<file path="src/rtl/req_ack_multi_pkg.sv">
// Shared types and constants for the multi-channel req/ack stimulus generator.
package req_ack_multi_pkg;

    typedef enum logic [2:0] {
        IDLE,
        REQ,
        WAIT,
        ACK,
        GAP
    } state_e;

    localparam logic [1:0] MODE_PULSE = 2'd0;
    localparam logic [1:0] MODE_LEVEL = 2'd1;
    localparam logic [1:0] MODE_NOACK = 2'd2;

endpackage

</file>
<file path="src/rtl/req_ack_chan.sv">
// One req/ack channel: Moore FSM with per-transaction latched mode, ack delay and gap.
module req_ack_chan
    import req_ack_multi_pkg::*;
#(
    parameter int DLY_W = 4
) (
    input  logic             clk,
    input  logic             reset_n,
    input  logic             go,
    input  logic [1:0]       mode,
    input  logic [DLY_W-1:0] ack_dly,
    input  logic [DLY_W-1:0] gap,
    output logic             req,
    output logic             ack,
    output logic             done,
    output logic             idle
);

    state_e           state_q, state_d;
    logic [DLY_W-1:0] cnt_q, cnt_d;
    logic [1:0]       mode_q;
    logic [DLY_W-1:0] dly_q, gap_q;
    logic             load;

    // NOTE: every combinational output gets a default first so no path infers a latch.
    always_comb begin
        state_d = state_q;
        cnt_d   = cnt_q;
        load    = 1'b0;
        case (state_q)
            IDLE: begin
                if (go) begin
                    state_d = REQ;
                    load    = 1'b1;
                end
            end
            REQ: begin
                if (dly_q != '0) begin
                    state_d = WAIT;
                    cnt_d   = dly_q - DLY_W'(1);
                end else begin
                    state_d = ACK;
                end
            end
            WAIT: begin
                if (cnt_q == '0) state_d = ACK;
                else             cnt_d   = cnt_q - DLY_W'(1);
            end
            ACK: begin
                if (gap_q != '0) begin
                    state_d = GAP;
                    cnt_d   = gap_q - DLY_W'(1);
                end else if (go) begin
                    state_d = REQ;
                    load    = 1'b1;
                end else begin
                    state_d = IDLE;
                end
            end
            GAP: begin
                if (cnt_q != '0) begin
                    cnt_d = cnt_q - DLY_W'(1);
                end else if (go) begin
                    state_d = REQ;
                    load    = 1'b1;
                end else begin
                    state_d = IDLE;
                end
            end
            default: state_d = IDLE;
        endcase
    end

    // NOTE: sequential state uses non-blocking assignments so all registers update together.
    always_ff @(posedge clk or negedge reset_n) begin
        if (!reset_n) begin
            state_q <= IDLE;
            cnt_q   <= '0;
            mode_q  <= MODE_PULSE;
            dly_q   <= '0;
            gap_q   <= '0;
        end else begin
            state_q <= state_d;
            cnt_q   <= cnt_d;
            if (load) begin
                mode_q <= mode;
                dly_q  <= ack_dly;
                gap_q  <= gap;
            end
        end
    end

    // Outputs depend only on registered state and latched mode; mode 3 falls through as PULSE.
    always_comb begin
        req  = (state_q == REQ) ||
               ((mode_q == MODE_LEVEL) && ((state_q == WAIT) || (state_q == ACK)));
        ack  = (state_q == ACK) && (mode_q != MODE_NOACK);
        done = (state_q == ACK);
        idle = (state_q == IDLE);
    end

endmodule

</file>
<file path="src/rtl/req_ack_multi_gen.sv">
// Multi-channel req/ack stimulus generator: channel array, busy flag and transaction counter.
module req_ack_multi_gen
    import req_ack_multi_pkg::*;
#(
    parameter int NUM_CH = 2,
    parameter int DLY_W  = 4,
    parameter int CNT_W  = 16
) (
    input  logic              clk,
    input  logic              reset_n,
    input  logic              enable,
    input  logic [NUM_CH-1:0] ch_en,
    input  logic [1:0]        mode,
    input  logic [DLY_W-1:0]  ack_dly,
    input  logic [DLY_W-1:0]  gap,
    output logic [NUM_CH-1:0] req,
    output logic [NUM_CH-1:0] ack,
    output logic [NUM_CH-1:0] done,
    output logic              busy,
    output logic [CNT_W-1:0]  txn_cnt
);

    logic [NUM_CH-1:0] idle;
    logic [CNT_W-1:0]  done_sum;

    for (genvar i = 0; i < NUM_CH; i++) begin : g_ch
        req_ack_chan #(
            .DLY_W (DLY_W)
        ) u_chan (
            .clk     (clk),
            .reset_n (reset_n),
            .go      (enable && ch_en[i]),
            .mode    (mode),
            .ack_dly (ack_dly),
            .gap     (gap),
            .req     (req[i]),
            .ack     (ack[i]),
            .done    (done[i]),
            .idle    (idle[i])
        );
    end

    assign busy = ~&idle;

    // Channels finishing in the same cycle are all counted in one update.
    always_comb begin
        done_sum = '0;
        for (int i = 0; i < NUM_CH; i++) begin
            done_sum = done_sum + CNT_W'(done[i]);
        end
    end

    always_ff @(posedge clk or negedge reset_n) begin
        if (!reset_n) txn_cnt <= '0;
        else          txn_cnt <= txn_cnt + done_sum;
    end

endmodule

</file>
<file path="config.mk">
export PLATFORM = ihp-sg13g2
export DESIGN_NAME = req_ack_multi_gen
export DESIGN_NICKNAME = d
export VERILOG_FILES = /design/src/rtl/req_ack_multi_pkg.sv /design/src/rtl/req_ack_chan.sv /design/src/rtl/req_ack_multi_gen.sv
export SDC_FILE = /design/constraint.sdc
export NUM_CORES = 1
export LEC_CHECK = 0
export BUFFER_PORTS_ARGS = -buffer_cell sg13g2_buf_4
export CAP_MARGIN = 30
export CORE_MARGIN = 20
export CORE_UTILIZATION = 25
export CTS_CLUSTER_SIZE = 7
export DETAILED_ROUTE_END_ITERATION = 16
export GPL_ROUTABILITY_DRIVEN = 0
export PLACE_DENSITY_LB_ADDON = 0.3
export SLEW_MARGIN = 10
export SYNTH_ARGS = -nofsm -noshare
export SYNTH_HDL_FRONTEND = slang
export SYNTH_SLANG_ARGS = --single-unit
</file>
<file path="constraint.sdc">
create_clock -name clk -period 1.2 [get_ports clk]
set_input_delay 0.12 -clock clk [delete_from_list [all_inputs] [get_ports clk]]
set_output_delay 0.12 -clock clk [all_outputs]
set_load 0.05 [all_outputs]
</file>
<file path="ihp-sg13g2_excerpts/config.mk">
# Some lines of ihp-sg13g2/config.mk
# The design's config.mk overrides what is set with ?=.
export DONT_USE_CELLS += \
sg13g2_lgcp_1 \
sg13g2_sighold \
sg13g2_slgcp_1 \
sg13g2_dfrbp_2
export IO_PLACER_V ?= Metal2
export IO_PLACER_H ?= Metal3
export CORE_MARGIN ?= 17.5
export PLACE_DENSITY ?= 0.65
export MIN_ROUTING_LAYER    ?= Metal2
export MAX_ROUTING_LAYER    ?= Metal5
</file>
<file path="ihp-sg13g2_excerpts/tech.lef">
# Some lines of ihp-sg13g2/lef/sg13g2_tech.lef
LAYER Metal2
  TYPE ROUTING ;
  DIRECTION VERTICAL ;
  PITCH 0.48 ;
  WIDTH 0.20 ;
END Metal2
LAYER Metal3
  TYPE ROUTING ;
  DIRECTION HORIZONTAL ;
  PITCH 0.42 ;
  WIDTH 0.20 ;
END Metal3
LAYER Metal4
  TYPE ROUTING ;
  DIRECTION VERTICAL ;
  PITCH 0.48 ;
  WIDTH 0.20 ;
END Metal4
LAYER Metal5
  TYPE ROUTING ;
  DIRECTION HORIZONTAL ;
  PITCH 0.42 ;
  WIDTH 0.20 ;
END Metal5
# Some lines of ihp-sg13g2/lef/sg13g2_stdcell.lef
SITE CoreSite
  CLASS CORE ;
  SIZE 0.48 BY 3.78 ;
END CoreSite
</file>
<file path="ihp-sg13g2_excerpts/setRC.tcl">
# Some lines of ihp-sg13g2/setRC.tcl
# kohm/um and pF/um, for estimates until the routed wires are extracted.
set_layer_rc -layer Metal2 -resistance 2.53519E-03 -capacitance 1.69121E-04
set_layer_rc -layer Metal3 -resistance 1.54329E-03 -capacitance 1.82832E-04
set_layer_rc -layer Metal4 -resistance 6.31424E-04 -capacitance 1.66454E-04
set_layer_rc -layer Metal5 -resistance 6.84051E-04 -capacitance 8.57431E-05
set_wire_rc -signal -resistance 2.07259E-03 -capacitance 1.73072E-04
set_wire_rc -clock -resistance 2.48603E-03 -capacitance 1.44812E-04
</file>
<file path="ihp-sg13g2_excerpts/cells.lib">
/* Parts of the Liberty data used for synthesis and timing (excerpt, values as in the source).
   Cells: for some kinds of gate, the type with the most total area after synthesis. Some cells of
   the worst setup path after layout are included. Some of that path's arcs have their delay table,
   with only the index points near the path's slews and loads. Of an arc's conditions, only those
   that set its delay on the path are kept. Everything else is left out. */
/* ihp-sg13g2/lib/sg13g2_stdcell_typ_1p20V_25C.lib */
library (sg13g2_stdcell_typ_1p20V_25C) {
  delay_model : table_lookup;
  capacitive_load_unit (1,pf);
  leakage_power_unit : "1pW";
  time_unit : "1ns";
  voltage_unit : "1V";
  nom_temperature : 25;
  nom_voltage : 1.2;
  operating_conditions (sg13g2_stdcell_typ_1p20V_25C) {
    process : 1;
    temperature : 25;
    voltage : 1.2;
  }
  lu_table_template (TIMING_DELAY_7x7ds1) {
    variable_1 : input_net_transition;
    variable_2 : total_output_net_capacitance;
  }
  cell (sg13g2_a21oi_1) {
    area : 9.072;
    cell_leakage_power : 114.477;
    pin (Y) {
      direction : "output";
      function : "!((A1*A2)+B1)";
    }
    pin (A1) {
      direction : "input";
      capacitance : 0.00301392;
    }
    pin (A2) {
      direction : "input";
      capacitance : 0.00304949;
    }
    pin (B1) {
      direction : "input";
      capacitance : 0.00287829;
    }
  }
  cell (sg13g2_dfrbpq_1) {
    area : 48.9888;
    cell_leakage_power : 510.516;
    pin (Q) {
      direction : "output";
      function : "IQ";
      timing () {
        related_pin : "CLK";
        timing_sense : non_unate;
        timing_type : rising_edge;
        cell_rise (TIMING_DELAY_7x7ds1) {
          index_1 ("0.0186, 0.0966, 0.174");
          index_2 ("0.001, 0.0234");
          values ( \
            "0.156312, 0.221556", \
            "0.193883, 0.259702", \
            "0.219552, 0.28525" \
          );
        }
      }
    }
    pin (CLK) {
      direction : "input";
      capacitance : 0.00276968;
    }
    pin (D) {
      direction : "input";
      capacitance : 0.00141962;
    }
    pin (RESET_B) {
      direction : "input";
      capacitance : 0.00508666;
    }
    ff (IQ,IQN) {
      clear : "RESET_B'";
      clocked_on : "CLK";
      next_state : "D";
    }
  }
  cell (sg13g2_mux2_1) {
    area : 18.144;
    cell_leakage_power : 246.339;
    pin (X) {
      direction : "output";
      function : "(!S*A0)+(S*A1)";
      timing () {
        related_pin : "S";
        timing_sense : negative_unate;
        timing_type : combinational;
        when : "(A0 * !A1)";
        cell_fall (TIMING_DELAY_7x7ds1) {
          index_1 ("0.0186, 0.0966, 0.174");
          index_2 ("0.001, 0.0234");
          values ( \
            "0.138607, 0.204684", \
            "0.171992, 0.237997", \
            "0.193266, 0.259153" \
          );
        }
      }
    }
    pin (A0) {
      direction : "input";
      capacitance : 0.00278055;
    }
    pin (A1) {
      direction : "input";
      capacitance : 0.00288461;
    }
    pin (S) {
      direction : "input";
      capacitance : 0.00505031;
    }
  }
  cell (sg13g2_nand2_1) {
    area : 7.2576;
    cell_leakage_power : 81.2456;
    pin (Y) {
      direction : "output";
      function : "!(A*B)";
    }
    pin (A) {
      direction : "input";
      capacitance : 0.00288593;
    }
    pin (B) {
      direction : "input";
      capacitance : 0.00297812;
    }
  }
  cell (sg13g2_nand3_1) {
    area : 9.072;
    pin (Y) {
      direction : "output";
      function : "!(A*B*C)";
      timing () {
        related_pin : "B";
        timing_sense : negative_unate;
        timing_type : combinational;
        cell_fall (TIMING_DELAY_7x7ds1) {
          index_1 ("0.0966, 0.174");
          index_2 ("0.001, 0.0234");
          values ( \
            "0.0793009, 0.223065", \
            "0.0964369, 0.254611" \
          );
        }
      }
    }
    pin (A) {
      direction : "input";
      capacitance : 0.00287977;
    }
    pin (B) {
      direction : "input";
      capacitance : 0.00300949;
    }
    pin (C) {
      direction : "input";
      capacitance : 0.00297917;
    }
  }
  cell (sg13g2_o21ai_1) {
    area : 9.072;
    cell_leakage_power : 126.64;
    pin (Y) {
      direction : "output";
      function : "!((A1+A2)*B1)";
      timing () {
        related_pin : "A2";
        timing_sense : negative_unate;
        timing_type : combinational;
        cell_rise (TIMING_DELAY_7x7ds1) {
          index_1 ("0.0186, 0.0966, 0.174");
          index_2 ("0.001, 0.0234");
          values ( \
            "0.0584838, 0.216364", \
            "0.0878974, 0.251992", \
            "0.108542, 0.286795" \
          );
        }
      }
    }
    pin (A1) {
      direction : "input";
      capacitance : 0.00337155;
    }
    pin (A2) {
      direction : "input";
      capacitance : 0.0033406;
    }
    pin (B1) {
      direction : "input";
      capacitance : 0.00320963;
    }
  }
  cell (sg13g2_xor2_1) {
    area : 14.5152;
    pin (X) {
      direction : "output";
      function : "(A^B)";
      timing () {
        related_pin : "B";
        timing_sense : positive_unate;
        timing_type : combinational;
        when : "!A";
        cell_rise (TIMING_DELAY_7x7ds1) {
          index_1 ("0.0186, 0.0966, 0.174");
          index_2 ("0.001, 0.0234");
          values ( \
            "0.0748588, 0.203347", \
            "0.106176, 0.236836", \
            "0.127468, 0.258204" \
          );
        }
      }
    }
    pin (A) {
      direction : "input";
      capacitance : 0.00574527;
    }
    pin (B) {
      direction : "input";
      capacitance : 0.00513561;
    }
  }
}
</file>
== Yosys cells after proc, flatten, opt, wreduce, memory -nomap -nowiden ==
Cells that the tools add are included.

* Bits in registers: 50
* Input port bits: 15
* Output and inout bits: 23

* Add/sub/neg operators: 8
* Equal/unequal tests: 26
* Mux-type cells: 32
* Reduce and logical (&&, ||, !) cells: 28

{| class="wikitable"
|+ Operator list
! operator !! count
|-
| two-way mux 4 bit || 8
|-
| case mux 4 bit (4 select lines) || 2
|-
| nonzero test 4 bit || 8
|-
| case mux 3 bit (5 select lines) || 2
|-
| two-way mux 3 bit || 8
|-
| subtractor 4 x 1 -> 4 bit, second input constant || 6
|-
| adder 16 x 2 -> 16 bit || 1
|-
| inequality test 2 x 1 -> 1 bit, second input constant || 8
|-
| inequality test 2 bit, second input constant || 8
|-
| == test 3 x 2 -> 1 bit, second input constant || 4
|-
| two-way mux 1 bit || 10
|-
| AND reduction 5 bit || 2
|-
| logical NOT 4 bit || 2
|-
| == test 3 x 1 -> 1 bit, second input constant || 2
|-
| == test 3 bit, second input constant || 2
|-
| logical AND 1 bit || 6
|-
| logical NOT 3 bit || 2
|-
| case mux 1 bit (3 select lines) || 2
|-
| AND reduction 3 bit || 2
|-
| == test 2 x 1 -> 1 bit, second input constant || 2
|-
| logical OR 1 bit || 4
|-
| adder 1 x 1 -> 2 bit || 1
|-
| AND reduction 2 bit || 1
|-
| logical NOT 1 bit || 1
|}

== Logic depth before layout (Yosys ltp) ==
* Depth after elaboration: 4
* Mapped depth: 8
* Depth with buffers taken out: 6

== By module ==
Synthesis repeated with hierarchy kept, for this count alone.

* Cell total of the unflattened synthesis: 280
* Area total of the unflattened synthesis: 5,163.6 sq um

{| class="wikitable"
|+ By module, submodules not included
! module !! instances !! cells each !! area each (sq um) !! seq. area each (sq um)
|-
| req_ack_chan || 2 || 110 || 1,941.3 || 832.8
|-
| req_ack_multi_gen || 1 || 60 || 1,281.0 || 783.8
|}

== Worst setup path before layout ==
OpenSTA, ideal clock, no wires.

* Kind: register -> register
* From: register g_ch[1].u_chan.state_q[2]
* To: register txn_cnt[11]
* Setup time: 130 ps
* Data arrival time: 1,144 ps
* Required time: 1,070 ps
* Path slack: -74 ps
* Stages on the path, launching flop included: 9
* Buffers on the path: 2
* Period minus slack after synthesis: 1,274 ps
* Cell sequence: dfrbpq_1 buf_8 nand3b_1 buf_4 o21ai_1 and3_2 nand3_1 nor3_2 xor2_1

* Cells in the longest elaborated chain, start to end: 3

{| class="wikitable"
|+ Ends and longest elaborated chain
! item !! line !! RTL
|-
| start, declared || req_ack_chan.sv:19 || <nowiki>state_e state_q, state_d;</nowiki>
|-
| start signal, assigned || req_ack_chan.sv:83 || <nowiki>state_q <= state_d;</nowiki>
|-
| == test 3 x 2 -> 1 bit || req_ack_chan.sv:98 || <nowiki>done = (state_q == ACK);</nowiki>
|-
| adder 1 x 1 -> 2 bit || req_ack_multi_gen.sv:49 || <nowiki>done_sum = done_sum + CNT_W'(done[i]);</nowiki>
|-
| adder 16 x 2 -> 16 bit || req_ack_multi_gen.sv:55 || <nowiki>else txn_cnt <= txn_cnt + done_sum;</nowiki>
|-
| end signal, assigned || req_ack_multi_gen.sv:55 ||
|-
| end, declared || req_ack_multi_gen.sv:20 || <nowiki>output logic [CNT_W-1:0] txn_cnt</nowiki>
|}

No other way between the ends.
A chain may end at the register's enable or synchronous reset.

== Worst setup path after layout ==
* From: register g_ch[1].u_chan.state_q[2]
* To: register g_ch[1].u_chan.cnt_q[2]

* Cells in the longest elaborated chain, start to end: 3
* Elaborated cells on any way between the ends: 11

{| class="wikitable"
|+ Ends and longest elaborated chain
! item !! line !! RTL
|-
| == test 3 x 2 -> 1 bit (tied with other cells) || req_ack_chan.sv:30 || <nowiki>case (state_q)</nowiki>
|-
| inequality test 2 bit (no source line) (tied with other cells) || -- ||
|-
| AND reduction 5 bit (no source line) || -- ||
|-
| end signal, assigned || req_ack_chan.sv:84 || <nowiki>cnt_q <= cnt_d;</nowiki>
|-
| end, declared || req_ack_chan.sv:20 || <nowiki>logic [DLY_W-1:0] cnt_q, cnt_d;</nowiki>
|}

Several ways; a longest one is shown, not always the timed one.

== Cells and area after synthesis, for the excerpt's cell types ==
{| class="wikitable"
|+ Cells by type
! cell !! count !! area (sq um)
|-
| dfrbpq_1 || 50 || 2,449.4
|-
| mux2_1 || 29 || 526.2
|-
| o21ai_1 || 24 || 217.7
|-
| a21oi_1 || 19 || 172.4
|-
| nand2_1 || 23 || 166.9
|-
| xor2_1 || 10 || 145.2
|-
| nand3_1 || 7 || 63.5
|-
| types not in the excerpt (23) || 122 || 1,175.7
|-
| all cells || 284 || 4,916.9
|}

== Cell delays on the worst setup path of the routed design ==
With extracted wires. A load is pins plus wire; the timer also models wire resistance, so a delay can differ from the table's value at that load.

* Kind: register -> register
* Launch clock arrival: 0.1746 ns

{| class="wikitable"
|+ Arcs
! cell !! arc !! transitions !! input wire delay (ns) !! input transition (ns) !! load (pF) !! arc delay (ns) !! output arrival (ns)
|-
| dfrbpq_1 || CLK to Q || rise to rise || 0.0000 || 0.0323 || 0.0073 || 0.1813 || 0.3559
|-
| buf_2 || A to X || rise to rise || 0.0001 || 0.0400 || 0.0135 || 0.0855 || 0.4414
|-
| xor2_1 || B to X || rise to rise || 0.0002 || 0.0386 || 0.0099 || 0.1342 || 0.5759
|-
| buf_2 || A to X || rise to rise || 0.0001 || 0.1058 || 0.0138 || 0.1162 || 0.6922
|-
| mux2_1 || S to X || rise to fall || 0.0001 || 0.0414 || 0.0041 || 0.1576 || 0.8499
|-
| o21ai_1 || B1 to Y || fall to rise || 0.0000 || 0.0384 || 0.0110 || 0.0690 || 0.9189
|-
| nand3_1 || B to Y || rise to fall || 0.0001 || 0.1410 || 0.0076 || 0.1341 || 1.0531
|-
| and2_1 || A to X || fall to fall || 0.0001 || 0.1020 || 0.0042 || 0.0995 || 1.1527
|-
| o21ai_1 || A2 to Y || fall to rise || 0.0000 || 0.0259 || 0.0038 || 0.0806 || 1.2334
|}

* Data arrival time: 1.2334 ns
* Required time: 1.2442 ns
* Path slack: 0.0107 ns

==> flow_summary_export.csv <==
group,metric,value,unit
routing,wl_per_cell,24.9,um
routing,drt-initial-drc-count,97,
setup_path,crit_required,1240,ps
routing,postRouteAntennaNets,0,
floorplan,coreArea,19000,sq um
grt,antenna_found_initial,0,
clocking,clk_path_buf_depth,2,
floorplan,initial_core_util,25.9,%
pwr,netSwitchingPower,2.50,mW
finish,layout_common_cells,"buf_1, dfrbpq_1, buf_4, mux2_1, o21ai_1",
setup_path,crit_family,"simple AND/OR/NAND/NOR gates",
timing,grt_setup_unrepaired,"true",
timing,worst_pin_slew,221,ps
clocking,cts.sinks,50,
setup_path,end_kind,"flip-flop",
synth,syn_area,4920,sq um
grt,overflow,0,
timing,finalHoldViolations,0,
placed_design,dp_hpwl,7890,um
setup_path,reg2reg_from,"g_ch[1].u_chan.state_q[2]",
setup_path,max_stage_delay,180,ps
synth,synth_cell_type_count,30,
worst_hold_path,worstHoldPathType,"primary input to flip-flop",
timing,slew_violations,0,
worst_hold_path,worstHoldStart,"mode[1]",
grt,first_global_vias,2484,
setup_path,start_kind,"flip-flop",
timing,period_minus_slack,1190,ps
pwr,clkPwrFrac,12.3,%
setup_path,critPathLaunch,"g_ch[1].u_chan.state_q[2]",
routing,vias,2313,
synth,synth-seq-cells,50,
clocking,cts_buffers,9,
routing,route.layer.metal2.wl,5200,um
clocking,htreeDepth,3,
finish,fill_cells,1267,
timing,hold_ws,138,ps
timing,fmax,841,MHz
finish,area_growth,30.6,%
setup_path,worst_ep_arrival_time,1230,ps
synth,seq_area_frac_synth,49.8,%
routing,route.metal3.wl,4760,um
setup_path,worst-path-buf-inv,2,
grt,grt_pass1_wl,15800,um
clocking,clk_pin_slew,30,ps
floorplan,pin_count,38,
timing,relSlewSlack,91.2,%
pwr,p_leak,819,nW
timing,drv_fanout,0,
timing,fin_crit_sh,99.1,%
routing,drt-vias-per-instance,5.74,
timing,fin_skew,3.11,ps
timing,setup_violations,0,
pwr,switching_share,30.9,%
finish,diodes,0,
placed_design,placed_area,5930,sq um
setup_path,crit_chain,"buf_2 -> xor2_1 -> buf_2 -> mux2_1 -> o21ai_1 -> nand3_1 -> and2_1 -> o21ai_1",
synth,syn_avg_cell_area,17.3,sq um
outcome,outcome,"complete, no violations",
synth,syn_inst,284,
pwr,pwr-share-comb,44.2,%
setup_path,cp_slowest_cell,"dfrbpq_1",
pwr,p_int,5.60,mW
pwr,ir_drop,11.1,mV
grt,track_usage,4.25,%
job,max-cap-violations,0,
routing,wl_metal4,85,um
floorplan,tap_cells,0,
finish,final_common_cell,"buf_1",
placed_design,io_buffers,37,
pwr,p_seq_share,43.5,%
synth,synth_nets,299,
clocking,root_buffer,"buf_8",
placed_design,place_ws,-53.5,ps
finish,drive_gt1_share,24.3,%
clocking,hold_buffers,0,
clocking,tritoncts,"done",
setup_path,criticalPathCategory,"flip-flop to flip-flop",
pwr,p_total,8.11,mW
floorplan,die_w,180,um
setup_path,crit_fanout,3,
clocking,clk_latency,170,ps
floorplan,floorplan.die_area,32500,sq um
routing,drtPass1Iterations,4,
routing,drc,0,
finish,nNetsFinal,414,
floorplan,rows,36,
pwr,power_density,1260,nW/um^2
timing,worst_slack,10.7,ps
synth,ys.flop_type,"dfrbpq_1",
floorplan,die_y,180,um
finish,fin_area,6420,sq um
synth,yosys_warnings,1,
routing,wl,10000,um
grt,grt_max_degree,9,
power by group through the flow:
stage                     Combinational (mW)  Clock (mW)  Sequential, mW
after floorplan                         2.05           0            3.58
after global placement                  3.25           0            3.51
after detailed placement                3.28           0            3.52
after CTS                               3.36        1.03            3.52
after global routing                    3.95        1.09            3.59
final                                   3.59       0.997            3.52
worst register-to-register path, stage by stage, from the launching register on:
cell	delay, ps
dfrbpq_1	180
buf_2	90
xor2_1	130
buf_2	120
mux2_1	160
o21ai_1	70
nand3_1	130
and2_1	100
o21ai_1	80
cell families (layout without fill, tap and decap cells):
logic type | Yosys count | in the layout | share of synthesized area (%)
muxes | 29 | 29 | 10.7
DFF | 50 | 50 | 49.8
and+or+nand+nor | 99 | 99 | 17.9
AOI/OAI and AO/OA | 53 | 53 | 10.7
xor gates and xnor gates | 21 | 21 | 6.20
buffers and inverters | 32 | 151 | 4.76
cells in the mapped netlist, types with 2 or more instances:
cell type / number / area, sq um
a21o_1: 2 / 25.4
or2_1: 10 / 90.7
a22oi_1: 2 / 21.7
nand2_1: 23 / 167
mux2_1: 29 / 526
and2_1: 2 / 18.1
nor2_1: 19 / 138
nand4_1: 3 / 32.7
dfrbpq_1: 50 / 2450
nand3b_1: 5 / 63.5
nor4_1: 5 / 54.4
xor2_1: 10 / 145
o21ai_1: 24 / 218
xnor2_1: 11 / 160
a221oi_1: 6 / 87.1
buf_1: 16 / 116
nor2b_1: 4 / 36.3
inv_1: 13 / 70.8
nand3_1: 7 / 63.5
a21oi_1: 19 / 172
nand2b_1: 13 / 118
nor3_1: 3 / 27.2
layer usage:
layer	up-vias	part of all wire (%)	global-route usage, %
Metal4	0	0.85	0
Metal5	-	0	0
Metal2	1044	52	9.74
Metal3	21	47	7.49
Metal1	1248	-	-
layout make-up:
class / count / area (sq um) / area share, %
Sequential cell: 50 / 2460 / 38.3
Clock inverter: 6 / 32.7 / 0.509
Inverter: 13 / 74.4 / 1.16
Timing Repair Buffer: 123 / 1330 / 20.7
Multi-Input combinational cell: 202 / 2320 / 36.1
Clock buffer: 9 / 212 / 3.31
registers in the layout (all words and copies together) (netlist names):
| signal | cells |
|---|---|
| g_ch.u_chan.cnt_q | 8 |
| g_ch.u_chan.dly_q | 8 |
| g_ch.u_chan.gap_q | 8 |
| g_ch.u_chan.mode_q | 4 |
| g_ch.u_chan.state_q | 6 |
| txn_cnt | 16 |
per-stage QoR:
step	TNS, ps	utilization (%)	std cells
2_1_floorplan	-302	-	284
3_3_place_gp	-396	31.2	375
3_5_place_dp	-502	31.2	375
4_1_cts	0	32.8	393
5_1_grt	-1270	33.8	403
6_report	0	33.8	403
path summary, 6_finish.rpt:
| kind | endpoint | slack, ps | cells past startpoint |
|---|---|---|---|
| worst max-delay path | g_ch[1].u_chan.cnt_q[2] | 10 | 8 |
| worst min-delay path | g_ch[1].u_chan.mode_q[1] | 140 | 2 |
| worst max register to register | g_ch[1].u_chan.cnt_q[2] | 10 | 8 |
| worst min register to register | txn_cnt[15] | 290 | 1 |
| max in group asynchronous | g_ch[0].u_chan.cnt_q[0] | 660 | 3 |
| min in group asynchronous | g_ch[1].u_chan.dly_q[2] | 170 | 1 |
timing repair:
action	in CTS	in global routing
pin swaps	1	20
resized for setup	5	29
setup endpoints to repair	14	39
cloned	0	0
setup buffers	3	10
Note: power is estimated with default switching activity, not from simulation.
